--- src/rtl/regfile_debug_port_pkg.sv ---
// Shared definitions for the register file debug port: register count, address width
// and the FSM/mode encodings used by the debug initiator.
package regfile_debug_port_pkg;

  localparam int unsigned REG_COUNT  = 4;
  localparam int unsigned REG_ADDR_W = 2;

  typedef enum logic [2:0] {
    ST_IDLE      = 3'd0,
    ST_HALT_WAIT = 3'd1,
    ST_DUMP_RD   = 3'd2,
    ST_DUMP_TX   = 3'd3,
    ST_LOAD_RX   = 3'd4,
    ST_FINISH    = 3'd5
  } state_e;

  typedef enum logic {
    MODE_DUMP = 1'b0,
    MODE_LOAD = 1'b1
  } mode_e;

endpackage

--- src/rtl/regfile_debug_port.sv ---
// Debug initiator: halts the CPU, then dumps R0..R(N-1) onto a byte stream or loads them from one.
// The load path is built only when REGFILE_DEBUG_LOAD_EN is defined.
module regfile_debug_port
  import regfile_debug_port_pkg::*;
#(
  parameter int unsigned DATA_W   = 8,
  parameter int unsigned NUM_REGS = REG_COUNT,
  parameter int unsigned ADDR_W   = REG_ADDR_W
) (
  input  logic              clk,
  input  logic              reset,
  input  logic              i_dump_req,
  input  logic              i_load_req,
  output logic              o_halt_req,
  input  logic              i_halt_ack,
  output logic              o_busy,
  output logic              o_done,
  output logic [ADDR_W-1:0] o_rf_read_addr,
  input  logic [DATA_W-1:0] i_rf_read_data,
  output logic              o_rf_write_en,
  output logic [ADDR_W-1:0] o_rf_write_addr,
  output logic [DATA_W-1:0] o_rf_write_data,
  output logic [DATA_W-1:0] o_tx_data,
  output logic              o_tx_valid,
  input  logic              i_tx_ready,
  input  logic [DATA_W-1:0] i_rx_data,
  input  logic              i_rx_valid,
  output logic              o_rx_ready
);

  localparam logic [ADDR_W-1:0] LAST_IDX = ADDR_W'(NUM_REGS - 1);

  state_e            r_state;
  logic [ADDR_W-1:0] r_idx;
  logic              r_halt_req;
  logic              r_done;
  logic [ADDR_W-1:0] r_rf_read_addr;
  logic [DATA_W-1:0] r_tx_data;
  logic              r_tx_valid;
  logic              w_last;

`ifdef REGFILE_DEBUG_LOAD_EN
  mode_e             r_mode;
  logic              r_rf_write_en;
  logic [ADDR_W-1:0] r_rf_write_addr;
  logic [DATA_W-1:0] r_rf_write_data;
`else
  logic              w_unused_load;
  assign w_unused_load = ^{i_load_req, i_rx_valid, i_rx_data};
`endif

  // The last-index compare ends every operation, so idx never wraps mid-transfer.
  assign w_last = (r_idx == LAST_IDX);

  always_ff @(posedge clk or posedge reset) begin
    if (reset) begin
      r_state        <= ST_IDLE;
      r_idx          <= '0;
      r_halt_req     <= 1'b0;
      r_done         <= 1'b0;
      r_rf_read_addr <= '0;
      r_tx_data      <= '0;
      r_tx_valid     <= 1'b0;
`ifdef REGFILE_DEBUG_LOAD_EN
      r_mode          <= MODE_DUMP;
      r_rf_write_en   <= 1'b0;
      r_rf_write_addr <= '0;
      r_rf_write_data <= '0;
`endif
    end else begin
      r_done <= 1'b0;
`ifdef REGFILE_DEBUG_LOAD_EN
      r_rf_write_en <= 1'b0;
`endif
      case (r_state)
        ST_IDLE: begin
          // Dump has priority when both requests arrive together.
          if (i_dump_req) begin
            r_state    <= ST_HALT_WAIT;
            r_idx      <= '0;
            r_halt_req <= 1'b1;
`ifdef REGFILE_DEBUG_LOAD_EN
            r_mode     <= MODE_DUMP;
          end else if (i_load_req) begin
            r_state    <= ST_HALT_WAIT;
            r_idx      <= '0;
            r_halt_req <= 1'b1;
            r_mode     <= MODE_LOAD;
`endif
          end
        end
        ST_HALT_WAIT: begin
          if (i_halt_ack) begin
`ifdef REGFILE_DEBUG_LOAD_EN
            if (r_mode == MODE_LOAD) begin
              r_state <= ST_LOAD_RX;
            end else begin
              r_state        <= ST_DUMP_RD;
              r_rf_read_addr <= r_idx;
            end
`else
            r_state        <= ST_DUMP_RD;
            r_rf_read_addr <= r_idx;
`endif
          end
        end
        ST_DUMP_RD: begin
          r_tx_data  <= i_rf_read_data;
          r_tx_valid <= 1'b1;
          r_state    <= ST_DUMP_TX;
        end
        ST_DUMP_TX: begin
          if (i_tx_ready) begin
            r_tx_valid <= 1'b0;
            if (w_last) begin
              r_state    <= ST_FINISH;
              r_halt_req <= 1'b0;
              r_done     <= 1'b1;
            end else begin
              r_idx          <= r_idx + ADDR_W'(1);
              r_rf_read_addr <= r_idx + ADDR_W'(1);
              r_state        <= ST_DUMP_RD;
            end
          end
        end
`ifdef REGFILE_DEBUG_LOAD_EN
        ST_LOAD_RX: begin
          if (i_rx_valid) begin
            r_rf_write_en   <= 1'b1;
            r_rf_write_addr <= r_idx;
            r_rf_write_data <= i_rx_data;
            if (w_last) begin
              r_state    <= ST_FINISH;
              r_halt_req <= 1'b0;
              r_done     <= 1'b1;
            end else begin
              r_idx <= r_idx + ADDR_W'(1);
            end
          end
        end
`endif
        ST_FINISH: begin
          r_state <= ST_IDLE;
        end
        default: begin
          r_state <= ST_IDLE;
        end
      endcase
    end
  end

  assign o_halt_req     = r_halt_req;
  assign o_done         = r_done;
  assign o_busy         = (r_state != ST_IDLE);
  assign o_rf_read_addr = r_rf_read_addr;
  assign o_tx_data      = r_tx_data;
  assign o_tx_valid     = r_tx_valid;

`ifdef REGFILE_DEBUG_LOAD_EN
  assign o_rx_ready      = (r_state == ST_LOAD_RX);
  assign o_rf_write_en   = r_rf_write_en;
  assign o_rf_write_addr = r_rf_write_addr;
  assign o_rf_write_data = r_rf_write_data;
`else
  assign o_rx_ready      = 1'b0;
  assign o_rf_write_en   = 1'b0;
  assign o_rf_write_addr = '0;
  assign o_rf_write_data = '0;
`endif

endmodule
--- config.mk ---
export PLATFORM = asap7
export DESIGN_NAME = regfile_debug_port
export DESIGN_NICKNAME = d
export VERILOG_FILES = /design/src/rtl/regfile_debug_port_pkg.sv /design/src/rtl/regfile_debug_port.sv
export SDC_FILE = /design/constraint.sdc
export NUM_CORES = 1
export LEC_CHECK = 0
export ABC_AREA = 1
export BUFFER_PORTS_ARGS = -buffer_cell BUFx2_ASAP7_75t_R
export CORE_MARGIN = 1.5
export CORE_UTILIZATION = 30
export CORNER = BC
export DETAILED_ROUTE_END_ITERATION = 12
export GPL_ROUTABILITY_DRIVEN = 0
export SYNTH_ARGS = -nofsm -noshare
export SYNTH_HDL_FRONTEND = slang
export SYNTH_SLANG_ARGS = --single-unit
--- constraint.sdc ---
# times in ps, capacitances in fF
create_clock -name clk -period 150 [get_ports clk]
set_input_delay 15 -clock clk [delete_from_list [all_inputs] [get_ports clk]]
set_output_delay 15 -clock clk [all_outputs]
set_load 0.5 [all_outputs]
; Word level (Yosys, flattened, before mapping)
; Cells that the tools add are included.
[word_totals]
ff_bits = 18
in_bits = 23
out_inout_bits = 26
wordCells = 47
[classes]
n_addsub = 1
eq_ne = 9
muxes = 20
reduce_logical = 10
[ops]
columns = op, n
row1 = two-way mux 3 bit, 4
row2 = one-hot mux 3 bit (4 select lines), 1
row3 = AND reduction 4 bit, 3
row4 = "inequality test 2 bit, second input constant", 5
row5 = two-way mux 2 bit, 4
row6 = one-hot mux 2 bit (2 select lines), 2
row7 = two-way mux 1 bit, 7
row8 = "equality test 3 x 2 -> 1 bit, second input constant", 2
row9 = nonzero test 2 bit, 3
row10 = one-hot mux 1 bit (2 select lines), 2
row11 = "equality test 3 x 1 -> 1 bit, second input constant", 1
row12 = logical NOT 3 bit, 1
row13 = AND reduction 3 bit, 1
row14 = nonzero test 3 bit, 1
row15 = "adder 2 x 1 -> 2 bit, second input constant", 1
row16 = "equality test 2 bit, second input constant", 1
row17 = AND reduction 2 bit, 1

; Longest topological paths before layout
; Gate-level depths: netlist (run 1).
[depth]
word_depth = 4
ltp_mapped = 7
mapped_depth_nobuf = 7

; Worst setup path before layout (run 1)
; OpenSTA, ideal clock, no wires.
[synth_timing]
kind = reg2reg
start = register r_state[2]
end = register r_rf_read_addr[1] (netlist: o_rf_read_addr[1])
setup_ps = 14.9
t_arrival_ps = 154.7
t_required_ps = 135.1
setup_slack_ps = -19.6
path_stages_with_launch = 7
path_buffers = 0
period_less_slack_ps = 169.6
cell_sequence = DFFASRHQNx1 -> INVx4 -> NOR3x2 -> OAI21x1 -> NAND2x2 -> NOR2x1 -> NOR2x2
[synth_via]
elab_chain_len = 3
word_cells_on_any_way = 8
classes_between = eq/ne: 5 / mux: 1 / reduce/logical: 2
[synth_lines]
columns = element, line
row1 = from (decl), regfile_debug_port.sv:33  ; state_e r_state;
row2 = from (signal assigned), regfile_debug_port.sv:57  ; r_state <= ST_IDLE;
row3 = from (signal assigned), regfile_debug_port.sv:79  ; r_state <= ST_HALT_WAIT;
row4 = from (signal assigned), regfile_debug_port.sv:102  ; r_state <= ST_DUMP_RD;
row5 = equality test 3 x 2 -> 1 bit or equality test 3 x 1 -> 1 bit (tied branches), regfile_debug_port.sv:75  ; case (r_state)
row6 = inequality test 2 bit (no line) or nonzero test 2 bit (tied branches), n/a
row7 = AND reduction 4 bit (no line), n/a
row8 = to (signal assigned), regfile_debug_port.sv:103  ; r_rf_read_addr <= r_idx;
row9 = to (signal assigned), regfile_debug_port.sv:121  ; r_rf_read_addr <= r_idx + ADDR_W'(1);
row10 = to (decl), regfile_debug_port.sv:37  ; logic [ADDR_W-1:0] r_rf_read_addr;
; Parallel ways exist; a longest one is shown, timed or not.
; A chain may end at the register's enable or synchronous reset.

; Worst setup path in the final report (run 1)
[layout_timing]
start = register r_state[2]
end = register r_rf_read_addr[0] (netlist: o_rf_read_addr[0])
; The elaborated chain is that of the path after synthesis.

==> results of run 1 <==
cell families after synthesis:
| logic type | Yosys count | share of synthesized area |
|---|---|---|
| and+or+nand+nor | 38 | 0.2643 |
| other | 2 | 0.005450 |
| AOI/OAI and AO/OA | 23 | 0.1471 |
| buffers and inverters | 38 | 0.1381 |
| xor gates and xnor gates | 2 | 0.01998 |
| DFF | 18 | 0.4251 |
path summary, 6_finish.rpt:
| check | cells after the start | from | slack, ps | endpoint |
|---|---|---|---|---|
| max | 7 | r_state[2] | -2 | o_rf_read_addr[0] |
| min | 3 | i_rf_read_data[4] | 4 | o_tx_data[4] |
| max reg2reg | 7 | r_state[2] | -2 | o_rf_read_addr[0] |
| min reg2reg | 1 | o_halt_req | 38 | o_halt_req |
| max in group asynchronous | 2 | reset | 125 | r_state[0] |
| min in group asynchronous | 2 | reset | 5 | o_tx_data[1] |
area by class of cell:
| class | count | area, µm² |
|---|---|---|
| clock buffers | 3 | 0.2187 |
| fillers | 287 | 28.04 |
| inverters | 24 | 1.123 |
| multi-input cells | 63 | 7.232 |
| flip-flops and latches | 18 | 6.823 |
| well taps | 52 | 1.516 |
| tie cells | 30 | 1.312 |
| repair buffers | 58 | 4.913 |
flip-flops by register name, indices dropped and copies added, names as in the netlist:
signal and flops:
o_tx_data 8, r_state 3, r_idx 2, o_tx_valid 1
o_halt_req 1, o_rf_read_addr 2, o_done 1
cells in the mapped netlist:
cell type                 n  area share
AND3x1_ASAP7_75t_R        2       0.011
AO21x1_ASAP7_75t_R       11       0.060
AOI21x1_ASAP7_75t_R       3       0.022
BUFx2_ASAP7_75t_R        12       0.054
BUFx3_ASAP7_75t_R         1      0.0054
BUFx6f_ASAP7_75t_R        1      0.0091
DFFASRHQNx1_ASAP7_75t_R  18        0.43
INVx1_ASAP7_75t_R        22       0.060
INVx2_ASAP7_75t_R         1      0.0036
INVx4_ASAP7_75t_R         1      0.0054
NAND2x1_ASAP7_75t_R       9       0.049
NAND2x2_ASAP7_75t_R       3       0.027
NAND3x1_ASAP7_75t_R       5       0.050
NOR2x1_ASAP7_75t_R       15       0.082
NOR2x2_ASAP7_75t_R        3       0.027
NOR3x2_ASAP7_75t_R        1       0.018
OA21x2_ASAP7_75t_R        2       0.013
OAI21x1_ASAP7_75t_R       6       0.044
OAI22x1_ASAP7_75t_R       1      0.0091
TIEHIx1_ASAP7_75t_R       1      0.0027
TIELOx1_ASAP7_75t_R       1      0.0027
XOR2x2_ASAP7_75t_R        2       0.020
per-layer routing:
layer,routed length (µm),track usage
M2,141,0.08838
M3,128,0.06310
M4,25,0.01414
M5,11,0.01038
M6,0,0
M7,0,0
report_power, final:
part	internal [mW]	switching [mW]	total, mW
Clock	0.0274	0.0548	0.0822
Sequential	0.284	0.0465	0.331
Combinational	0.406	0.411	0.817
Total	0.718	0.512	1.23
placed cells by master (no fill, tap or decap), types with 3 or more instances in the layout:
cell                     count
BUFx6f_ASAP7_75t_R           6
TIELOx1_ASAP7_75t_R         12
BUFx2_ASAP7_75t_R           38
NAND2x1_ASAP7_75t_R          8
DFFASRHQNx1_ASAP7_75t_R     18
NAND3x1_ASAP7_75t_R          4
AOI21x1_ASAP7_75t_R          3
INVx1_ASAP7_75t_R           21
NOR2x2_ASAP7_75t_R           5
TIEHIx1_ASAP7_75t_R         18
NAND2x2_ASAP7_75t_R          4
AO21x1_ASAP7_75t_R          11
OAI21x1_ASAP7_75t_R          6
BUFx3_ASAP7_75t_R           17
NOR2x1_ASAP7_75t_R          13
what timing repair did:
item | 4_1_cts | 5_1_grt
endpoints found under the hold margin | 11 | 0
hold buffers | 10 | 0
setup buffers | 7 | 1
endpoints found under the setup margin | 5 | 15
pin swaps | 5 | 3
cloned | 0 | 1
resized for setup | 6 | 2
metrics by stage:
stage	cell area (µm²)	setup TNS, ps	power [mW]
final	23.14	-14.43	1.230
after global routing	23.14	-71.80	1.283
after CTS	22.99	-17.63	1.223
after detailed placement	20.98	-5.692	1.056
after global placement	20.98	-6.311	1.055
after floorplan	17.34	-72.07	0.8810
critical path, stage by stage, from the launching register on:
cell and delay, ps:
DFFASRHQNx1_ASAP7_75t_R 45, BUFx6f_ASAP7_75t_R 17, INVx4_ASAP7_75t_R 8, NOR3x2_ASAP7_75t_R 10, BUFx6f_ASAP7_75t_R 17, XOR2x2_ASAP7_75t_R 26
NOR2x2_ASAP7_75t_R 10, NOR2x2_ASAP7_75t_R 7
==> results.txt, run 1 <==
- Share of the yosys chip area belonging to registers: 0.4251
* Num Clock Sinks: 18
- Netlist area before placement: approximately 16 µm²
* Clk_skew: between 2 and 2.5 ps
- YS warnings: 1
- CTS tree: built
* Die height: between 10 and 15 µm
- First-pass GRT wire length: between 500 and 600 µm
- Cts bufs inserted: 3
- Kind of start point of the critical path: flip-flop
* Final slew viol count: 0
- Cells after synthesis: roughly 120
- After detailed routing, the number of vias per cell comes to around 4.7.
- Final Critical Period: around 150 ps
- Actual slew at the worst max-slew pin: between 100 and 150 ps
- Overall die width: 10.31 µm
- Nets@finish: 221
- Across every metal layer, demand over resource in global routing totals 0.03611.
- Filler-free cell count of the finished design: approximately 250
* Fraction of final layout cells sized beyond drive strength 1: 0.4031
* Setup crit end kind: flip-flop
* Pre-CTS WS: -1.968 ps
- The hold violation count in the final report was 0.
- Antenna cell count: 0
- Clock Path Buffers: 2
- Maximum number of pins on one net before global-route repair: 19
* Distinct cell type count of the synthesized netlist: 22
- Total number of vias: 1159
* Routed wire per std cell: 1.234 µm
- Fin crit share: 1.015
* Peak fanout along the critical path: 7
* Worst-case vdd ir drop: 9.735 mV
* Top-level I/O count: 49
* Arrival time at the worst endpoint: roughly 170 ps
* Grt ovf: 0
- The number of placed instances, taps included, is between 200 and 250.
- Dividing the synthesized area by the synthesized cell count gives around 0.13 µm².
* Final ANT Viol Nets: 0
- The number of global-route vias before repair was between 1000 and 1500.
* Leakage: 11.94 nW
- HPWL reported at the end of detailed placement: 237.2 µm
* Failing checks: setup timing
- CTS built an H-tree with a depth of 1.
- Hold_ws: a little under 4 ps
- Synth-to-layout area growth: 44.14%
- After floorplanning, the core was divided into 26 placement rows.
* Max-capacitance violation count: 0
- Clock tree synthesis selected as its root buffer the cell BUFx2_ASAP7_75t_R.
- Synthesis inferred 18 register bits.
- Iteration-0 DRC count of the detailed router: 4
* End-of-flow core utilization: 0.4521
- Slew HR: 0.6508
* Detailed Route WL: roughly 300 µm
- The die covers 106.4 µm².
- Before antenna repair, the detailed router went through 2 iterations.
* Path category of the worst min-delay check: input port to flip-flop
* Crit Path Category: flip-flop to flip-flop
- The initial utilization of the core area, before any placement, comes to 0.3137.
- Setup violations remaining at the end of the flow were counted as 11.
- Clock-pin slew was measured on the worst setup and hold paths at 23 ps.
- Input/output buffers: 26
* Crit path setup slack, layout: -2.259 ps
- RSZ-0062 raised after global routing: yes
* Later-pin clock latency in the skew report: 33 ps
- In the routed design, unresolved DRC markers number 0.
* Peak Freq: 6568 MHz
* Data required time at the worst endpoint: 171 ps
- Result of the run: finished with violations
* P per Cell Area: between 50000 and 60000 mW/mm²
* CORE AREA: between 50 and 60 µm²
Power figures use the tool's default switching activity.
==> run 2: changes to the inputs <==
- CORE_UTILIZATION: 30 -> 45
- PLACE_DENSITY: default -> 0.77
==> run 2 against run 1 <==
Utilization rose by 22 points. Critical path type unchanged. Highest routed layer unchanged. Largest cell class unchanged. Critical path depth fell by 1. Count of clock-buffer cells in the layout rose by 1. The run still ends with setup timing unresolved. Via count fell by 1.3%. Clock skew rose by 0.25 ps. Power rose by 2.1%. Sequential share of layout area rose by 0.80 points. Combinational power fell by 1%. Fmax fell by 2.6%. Cell count fell by 5.6%. First-iteration DRC count rose to 15 times the previous value.
==> results.txt, run 2 (synthesis results as in run 1) <==
- In the finished design, the share of the clock period the worst path needs comes to 1.042.
* First-pass GRT wire length: 520 µm
* P per Cell Area: around 56000 mW/mm²
* Final slew viol count: 0
- Arrival time at the worst endpoint: approximately 180 ps
- The detailed router finished its first iteration with 58 violations.
* Filler-free cell count of the finished design: roughly 230
- Summed over all nets, the switching power comes to ~520 µW.
- Leaving out fill and tap cells, the most frequent cell in the layout is BUFx2_ASAP7_75t_R.
* Clock share of power: 0.092
- TritonCTS created 3 clock buffers.
- Path category of the worst min-delay check: input port to flip-flop
* M2 track demand over resource in global routing: 0.1071
* Die Outline Area: approximately 80 µm²
- The die is between 8 and 9 µm wide.
- In the routed design, unresolved DRC markers number 0.
- Clock-pin slew was measured on the worst setup and hold paths at around 24 ps.
- After global routing, the most crowded layer is M2.
* Cell chain of the critical path: BUFx3, NAND2x2, NOR2x2, BUFx6f, NOR2x1, AO21x1
- Int Power: around 740 µW
- Later-pin clock latency in the skew report: roughly 34 ps
- Leakage: 11.27 nW
- For the pin with the worst max-slew slack, the measured transition is ~110 ps.
* Number of global-route vias before repair: 1157
* RR Startpoint: r_state[2]
- Counting along the longest clock path gives a buffer depth of 2.
- Detailed Route WL: around 310 µm
- The worst hold path passes through 3 cells.
- Fraction of final layout cells sized beyond drive strength 1: 0.3854
- Global-route usage over all layers: 0.05177
* Final Critical Period: 156.2 ps
* End-of-flow core utilization: 0.6688
- Core Rows: 21
* Depth of the most critical reg-to-reg path: 6
* Global routing M3 resource utilization: 0.1021
- The worst setup path is captured at a flip-flop.
- In the final design database the tool counted about 220 nets.
- The slowest stage of the critical path is the DFFASRHQNx1_ASAP7_75t_R cell.
- Hold_ws: about 3.6 ps
- Reg-to-reg endpoint: o_tx_data[4]
- The die is between 8 and 9 µm tall.
- The share of total power dissipated in combinational logic is 0.644.
- Largest register FFs: 8
- For the worst setup path, the data required time is 171 ps.
* RSZ-0062 raised after global routing: yes
- Final-report hold violation count: 0
- Input/output buffers: 26
- Portion of total power attributed to sequential cells: 0.264
- Initial Utilization: 0.4766
- Total of endpoints with negative setup slack in the final report: 14
- Via-per-instance ratio: roughly 4.9
* Antenna cell count: 0
* Peak fanout along the critical path: 6
- During I/O placement, the number of pins put on the boundary was 49.
- Maximum number of pins on one net before global-route repair: 19
- In the layout the commonest cells are BUFx2_ASAP7_75t_R (38), INVx1_ASAP7_75t_R (21), DFFASRHQNx1_ASAP7_75t_R (18), TIEHIx1_ASAP7_75t_R (18), NOR2x1_ASAP7_75t_R (14).
- The clock drives 18 sinks.
- Of the total power, the share spent switching nets is 0.4118.
- Pwr Total: about 1.3 mW
- The run finished, with violations left.
- In this run the tightest slew margin relative to its limit is 0.6546.
- Pre-CTS WS: -8.448 ps
- The core region is approximately 34 µm².
- In the global route stage, M4 resource usage came out at 0.01927.
* Kind of start point of the critical path: flip-flop
- Worst-case vdd ir drop: 13.39 mV
- HPWL reported at the end of detailed placement: 242.2 µm
- The checks that failed: setup timing.
- After detailed routing, the average wire length per cell comes to 1.342 µm.
- In this run the number of H-tree levels came out at 1.
- Crit path setup slack, layout: -6.249 ps
- Across the routed clock network, the largest skew measured is about 2.7 ps.
- For this run, the slowest stage of the critical path takes ~53 ps.
* HP Start: i_tx_ready
- The worst hold path terminates at o_done.
* Clock Root Buffer: BUFx2_ASAP7_75t_R
* Grt ovf: 0
* Final ANT Viol Nets: 0
- TritonCTS built the clock tree.
- Setup slack on the worst flop-to-flop path: -6 ps
- Number of placed instances with taps included: ~210
* Total iterations of the first detailed-routing run: 2
- Crit Path Category: flip-flop to flip-flop
* Peak Freq: 6400 MHz
- From synthesis to final layout, the design area changed by 40.32%.
- Max-capacitance violation count: 0
- For this block, the via count after detailed routing is 1144.
run 2: cell count changes in the layout (fill, tap and decap cells not counted):
cell	before	now
NOR2x2_ASAP7_75t_R	5	4
BUFx8_ASAP7_75t_R	0	1
BUFx3_ASAP7_75t_R	17	12
NOR2x1_ASAP7_75t_R	13	14
run 2: repair_timing:
item | 4_1_cts | 5_1_grt
endpoints found under the hold margin | 11 | 0
cloned | 0 | 0
pin swaps | 6 | 1
setup buffers | 6 | 1
resized for setup | 2 | 3
hold buffers | 10 | 0
endpoints found under the setup margin | 14 | 15
run 2: area by class of cell:
cell class,count,area (µm²)
fillers,168,11.15
tie cells,30,1.312
clock buffers,4,0.3937
repair buffers,53,4.476
flip-flops and latches,18,6.823
inverters,24,1.123
multi-input cells,63,7.173
well taps,42,1.225
run 2: per-layer routing:
layer,routed length (µm),share of wire,up-vias
M6,0,0,0
M2,122,0.39,605
M5,17,0.054,0
M3,146,0.46,58
M4,27,0.086,17
M1,-,-,464
M7,0,0,-
run 2: power groups by stage:
stage               combinational, mW  sequential [mW]  clock [mW]
floorplan                       0.533            0.348           0
finish                          0.809            0.331       0.115
detailed placement              0.700            0.343           0
CTS                             0.790            0.332       0.117
global route                    0.850            0.335       0.123
global placement                0.689            0.341           0
run 2: how the worst max path moves through the flow:
stage / start / end / slack (ps) / cells after the start
floorplan: r_state[2] / o_rf_read_addr[1] / -20 / 6
global route: r_state[2] / o_tx_data[2] / -11 / 6
global placement: r_state[2] / o_tx_data[5] / -6 / 5
CTS: r_state[2] / o_tx_data[2] / -5 / 6
detailed placement: r_state[2] / o_tx_data[4] / -8 / 5
finish: r_state[2] / o_tx_data[4] / -6 / 6
run 2: worst max-delay path, delay by kind of cell (launching register included):
| kind | cells | cell delay (ps) |
|---|---|---|
| AOI/OAI and AO/OA | 1 | 12 |
| DFF | 1 | 53 |
| and+or+nand+nor | 3 | 34 |
| buffers and inverters | 2 | 41 |
run 2: metrics by stage:
stage	TNS, ps	area, µm²
after floorplan	-72.07	17.34
after global placement	-47.52	20.28
after detailed placement	-69.72	20.28
after CTS	-46.30	22.25
after global routing	-123.5	22.53
final	-56.62	22.53
==> run 3: changes to the inputs <==
- BUFFER_PORTS_ARGS: -buffer_cell BUFx2_ASAP7_75t_R -> default
- CORE_MARGIN: 1.5 -> default
- CORE_UTILIZATION: 45 -> 55
- DONT_BUFFER_PORTS: default -> 1
- PLACE_DENSITY: 0.77 -> 0.76
==> run 3 against run 2 <==
The flow finishes with violations (hold timing, setup timing). Die area shrank 32%. First-iteration DRC count shrank 60%. Largest cell class unchanged. Clock power about the same. Hold slack worse by 3.6 ps. Setup slack got worse by 1.3 ps. Count of clock-buffer cells in the layout unchanged. Sequential share of layout area increased by 1.1 points. Largest power group unchanged. Power fell by 2.4%. Design area fell by 3.4%. Critical path depth did not move. Register-to-register slack about the same. Utilization is 12 points higher.
==> results.txt, run 3 (synthesis results as in run 1) <==
* Result of the run: finished with violations
- Failing checks: hold timing, setup timing
- Min-Delay Path Depth: 3
- Global-route usage over all layers: 0.07476
* Number of placed instances with taps included: approximately 190
- Num Clock Sinks: 18
- Final ANT Viol Nets: 0
- After detailed routing, the M3 layer carries about 140 µm of wire.
- STA puts the critical path data arrival time at roughly 180 ps.
* Via-per-instance ratio: slightly above 5
- For the pin with the worst max-slew slack, the measured transition is roughly 110 ps.
- Most common library cell in the layout ignoring fill and taps: BUFx2_ASAP7_75t_R
* Iteration-0 DRC count of the detailed router: 23
- Overall die width: 7.402 µm
- Synth-to-layout area growth: 35.60%
- Total number of vias: between 1000 and 1500
- Leakage: between 10 and 15 nW
- STA classifies the critical path startpoint as a flip-flop.
- After legalization and detailed placement, the total HPWL measured about 210 µm.
- P per Cell Area: between 50000 and 60000 mW/mm²
* Fin crit share: 1.050
- Core Rows: 19
- Number of global-route vias before repair: roughly 1200
* Slew HR: 0.6504
* Data required time at the worst endpoint: 172 ps
- Crit path setup slack, layout: -7.557 ps
- The design draws between 1 and 1.5 mW.
- Across the VDD grid, the largest voltage drop is roughly 23 mV.
* Fraction of final layout cells sized beyond drive strength 1: 0.3702
- Wire segments on M4 add up to approximately 40 µm in the final route.
- No sink is reached through more buffers than the 2 on the longest clock path.
* Pre-CTS WS: -15.14 ps
- Summing all placed instances gives a cell area of around 19 µm².
- Top-level I/O count: 49
- The min-delay analysis places its worst path in the category input port to flip-flop.
- Setup crit end kind: flip-flop
- Entering global routing, the biggest net connects 19 pins.
- Clock Root Buffer: BUFx2_ASAP7_75t_R
- In the layout the commonest cells are BUFx2_ASAP7_75t_R (24), INVx1_ASAP7_75t_R (21), DFFASRHQNx1_ASAP7_75t_R (18), TIEHIx1_ASAP7_75t_R (18), BUFx3_ASAP7_75t_R (17).
* Grt ovf: 0
- For this run, the top clock speed supported by timing is ~6300 MHz.
- In the final design database the tool counted around 210 nets.
* Peak fanout along the critical path: 5
- Die height: between 7 and 8 µm
- The initial utilization of the core area, before any placement, comes to 0.5853.
- Number of remaining DRC errors: 0
* Number of H-tree levels: 1
- The tool flagged a number of max-cap violations equal to 0.
- The number of cells on the worst reg-to-reg path is 6.
* CORE AREA: about 27 µm²
- Detailed Route WL: 301 µm
- Setup total negative slack on the finished layout was measured at -70.99 ps.
- The worst setup path is of the flip-flop to flip-flop kind.
- The first global-routing pass estimated 505 µm of wire.
* Final Critical Period: 157.6 ps
* Die Outline Area: 54.79 µm²
* Routed M2 length: a little under 100 µm
* Clk_skew: 2.951 ps
- Setup slack on the worst flop-to-flop path: -8 ps
- Later-pin clock latency in the skew report: roughly 34 ps
* Final-report hold violation count: 1
- The register with the most flip-flops in the layout has 8 of them.
* Filler-free cell count of the finished design: 219
- Final slew viol count: 0
- Setup repair after global routing could not meet its margin everywhere.
* Total of endpoints with negative setup slack in the final report: 14
* Routed wire per std cell: between 1 and 1.5 µm
- CTS tree: built
- Total iterations of the first detailed-routing run: 2
- Cts bufs inserted: 3
* Antenna cell count: 0
- Once layout is done, the placed cells without fillers occupy approximately 22 µm².
* Clock-pin slew on the worst setup and hold paths: around 23 ps
- Hold timing on the final database bottoms out at a slack of -0.04535 ps.
- Input/output buffers: 0
==> run 3: changes by cell type in the layout (fill, tap and decap cells not counted) <==
| cell | delta |
|---|---|
| BUFx2_ASAP7_75t_R | -14 |
| BUFx3_ASAP7_75t_R | +5 |
| NOR2x1_ASAP7_75t_R | -4 |
| NOR2x2_ASAP7_75t_R | +4 |
| BUFx6f_ASAP7_75t_R | -2 |
==> run 3: layout make-up <==
| cell class | count | area [µm²] |
|---|---|---|
| Fill cell | 120 | 5.657 |
| Inverter | 24 | 1.123 |
| Clock buffer | 4 | 0.3937 |
| Sequential cell | 18 | 6.823 |
| Tie cell | 30 | 1.312 |
| Timing Repair Buffer | 42 | 3.601 |
| Multi-Input combinational cell | 63 | 7.407 |
| Tap cell | 38 | 1.108 |
==> run 3: metrics by stage <==
| step | hold WS (ps) | util |
|---|---|---|
| 4_1_cts | 0.3836 | 0.7788 |
| 6_report | -0.04535 | 0.7937 |
| 2_1_floorplan | 14.33 | - |
| 3_3_place_gp | 14.90 | 0.6810 |
| 5_1_grt | 0.1753 | 0.7937 |
| 3_5_place_dp | 14.93 | 0.6810 |
==> run 3: routing by layer <==
layer,up-vias,share of wire,GRT usage
M5,0,0.073,0.03915
M7,-,0,0
M3,74,0.47,0.1480
M6,0,0,0
M2,597,0.33,0.1518
M1,442,-,-
M4,22,0.13,0.03033
==> run 3: path summary, 6_finish.rpt <==
kind / startpoint / endpoint
max in group asynchronous: reset / o_rf_read_addr[1]
worst max-delay path: r_state[1] / o_rf_read_addr[1]
min in group asynchronous: reset / o_rf_read_addr[0]
worst min-delay path: i_dump_req / o_halt_req
worst max register to register: r_state[1] / o_rf_read_addr[1]
worst min register to register: o_halt_req / o_halt_req
==> run 3: where the power goes <==
group | internal [mW] | switching [mW] | total (mW)
Clock | 0.0570 | 0.0563 | 0.113
Sequential | 0.284 | 0.0539 | 0.338
Combinational | 0.361 | 0.413 | 0.774
Total | 0.702 | 0.524 | 1.23
==> run 3: what timing repair did <==
item / in CTS / in global routing
setup buffers: 6 / 1
hold buffers: 20 / 0
cloned: 0 / 1
pin swaps: 5 / 2
hold endpoints to repair: 31 / 0
setup endpoints to repair: 6 / 16
resized for setup: 4 / 6
==> run 3: worst max-delay path, stage by stage, from the launching register on <==
cell                     delay [ps]
DFFASRHQNx1_ASAP7_75t_R          50
BUFx3_ASAP7_75t_R                19
NOR3x2_ASAP7_75t_R               12
OAI21x1_ASAP7_75t_R              22
NAND2x2_ASAP7_75t_R              22
NOR2x2_ASAP7_75t_R               11
NOR2x2_ASAP7_75t_R                7
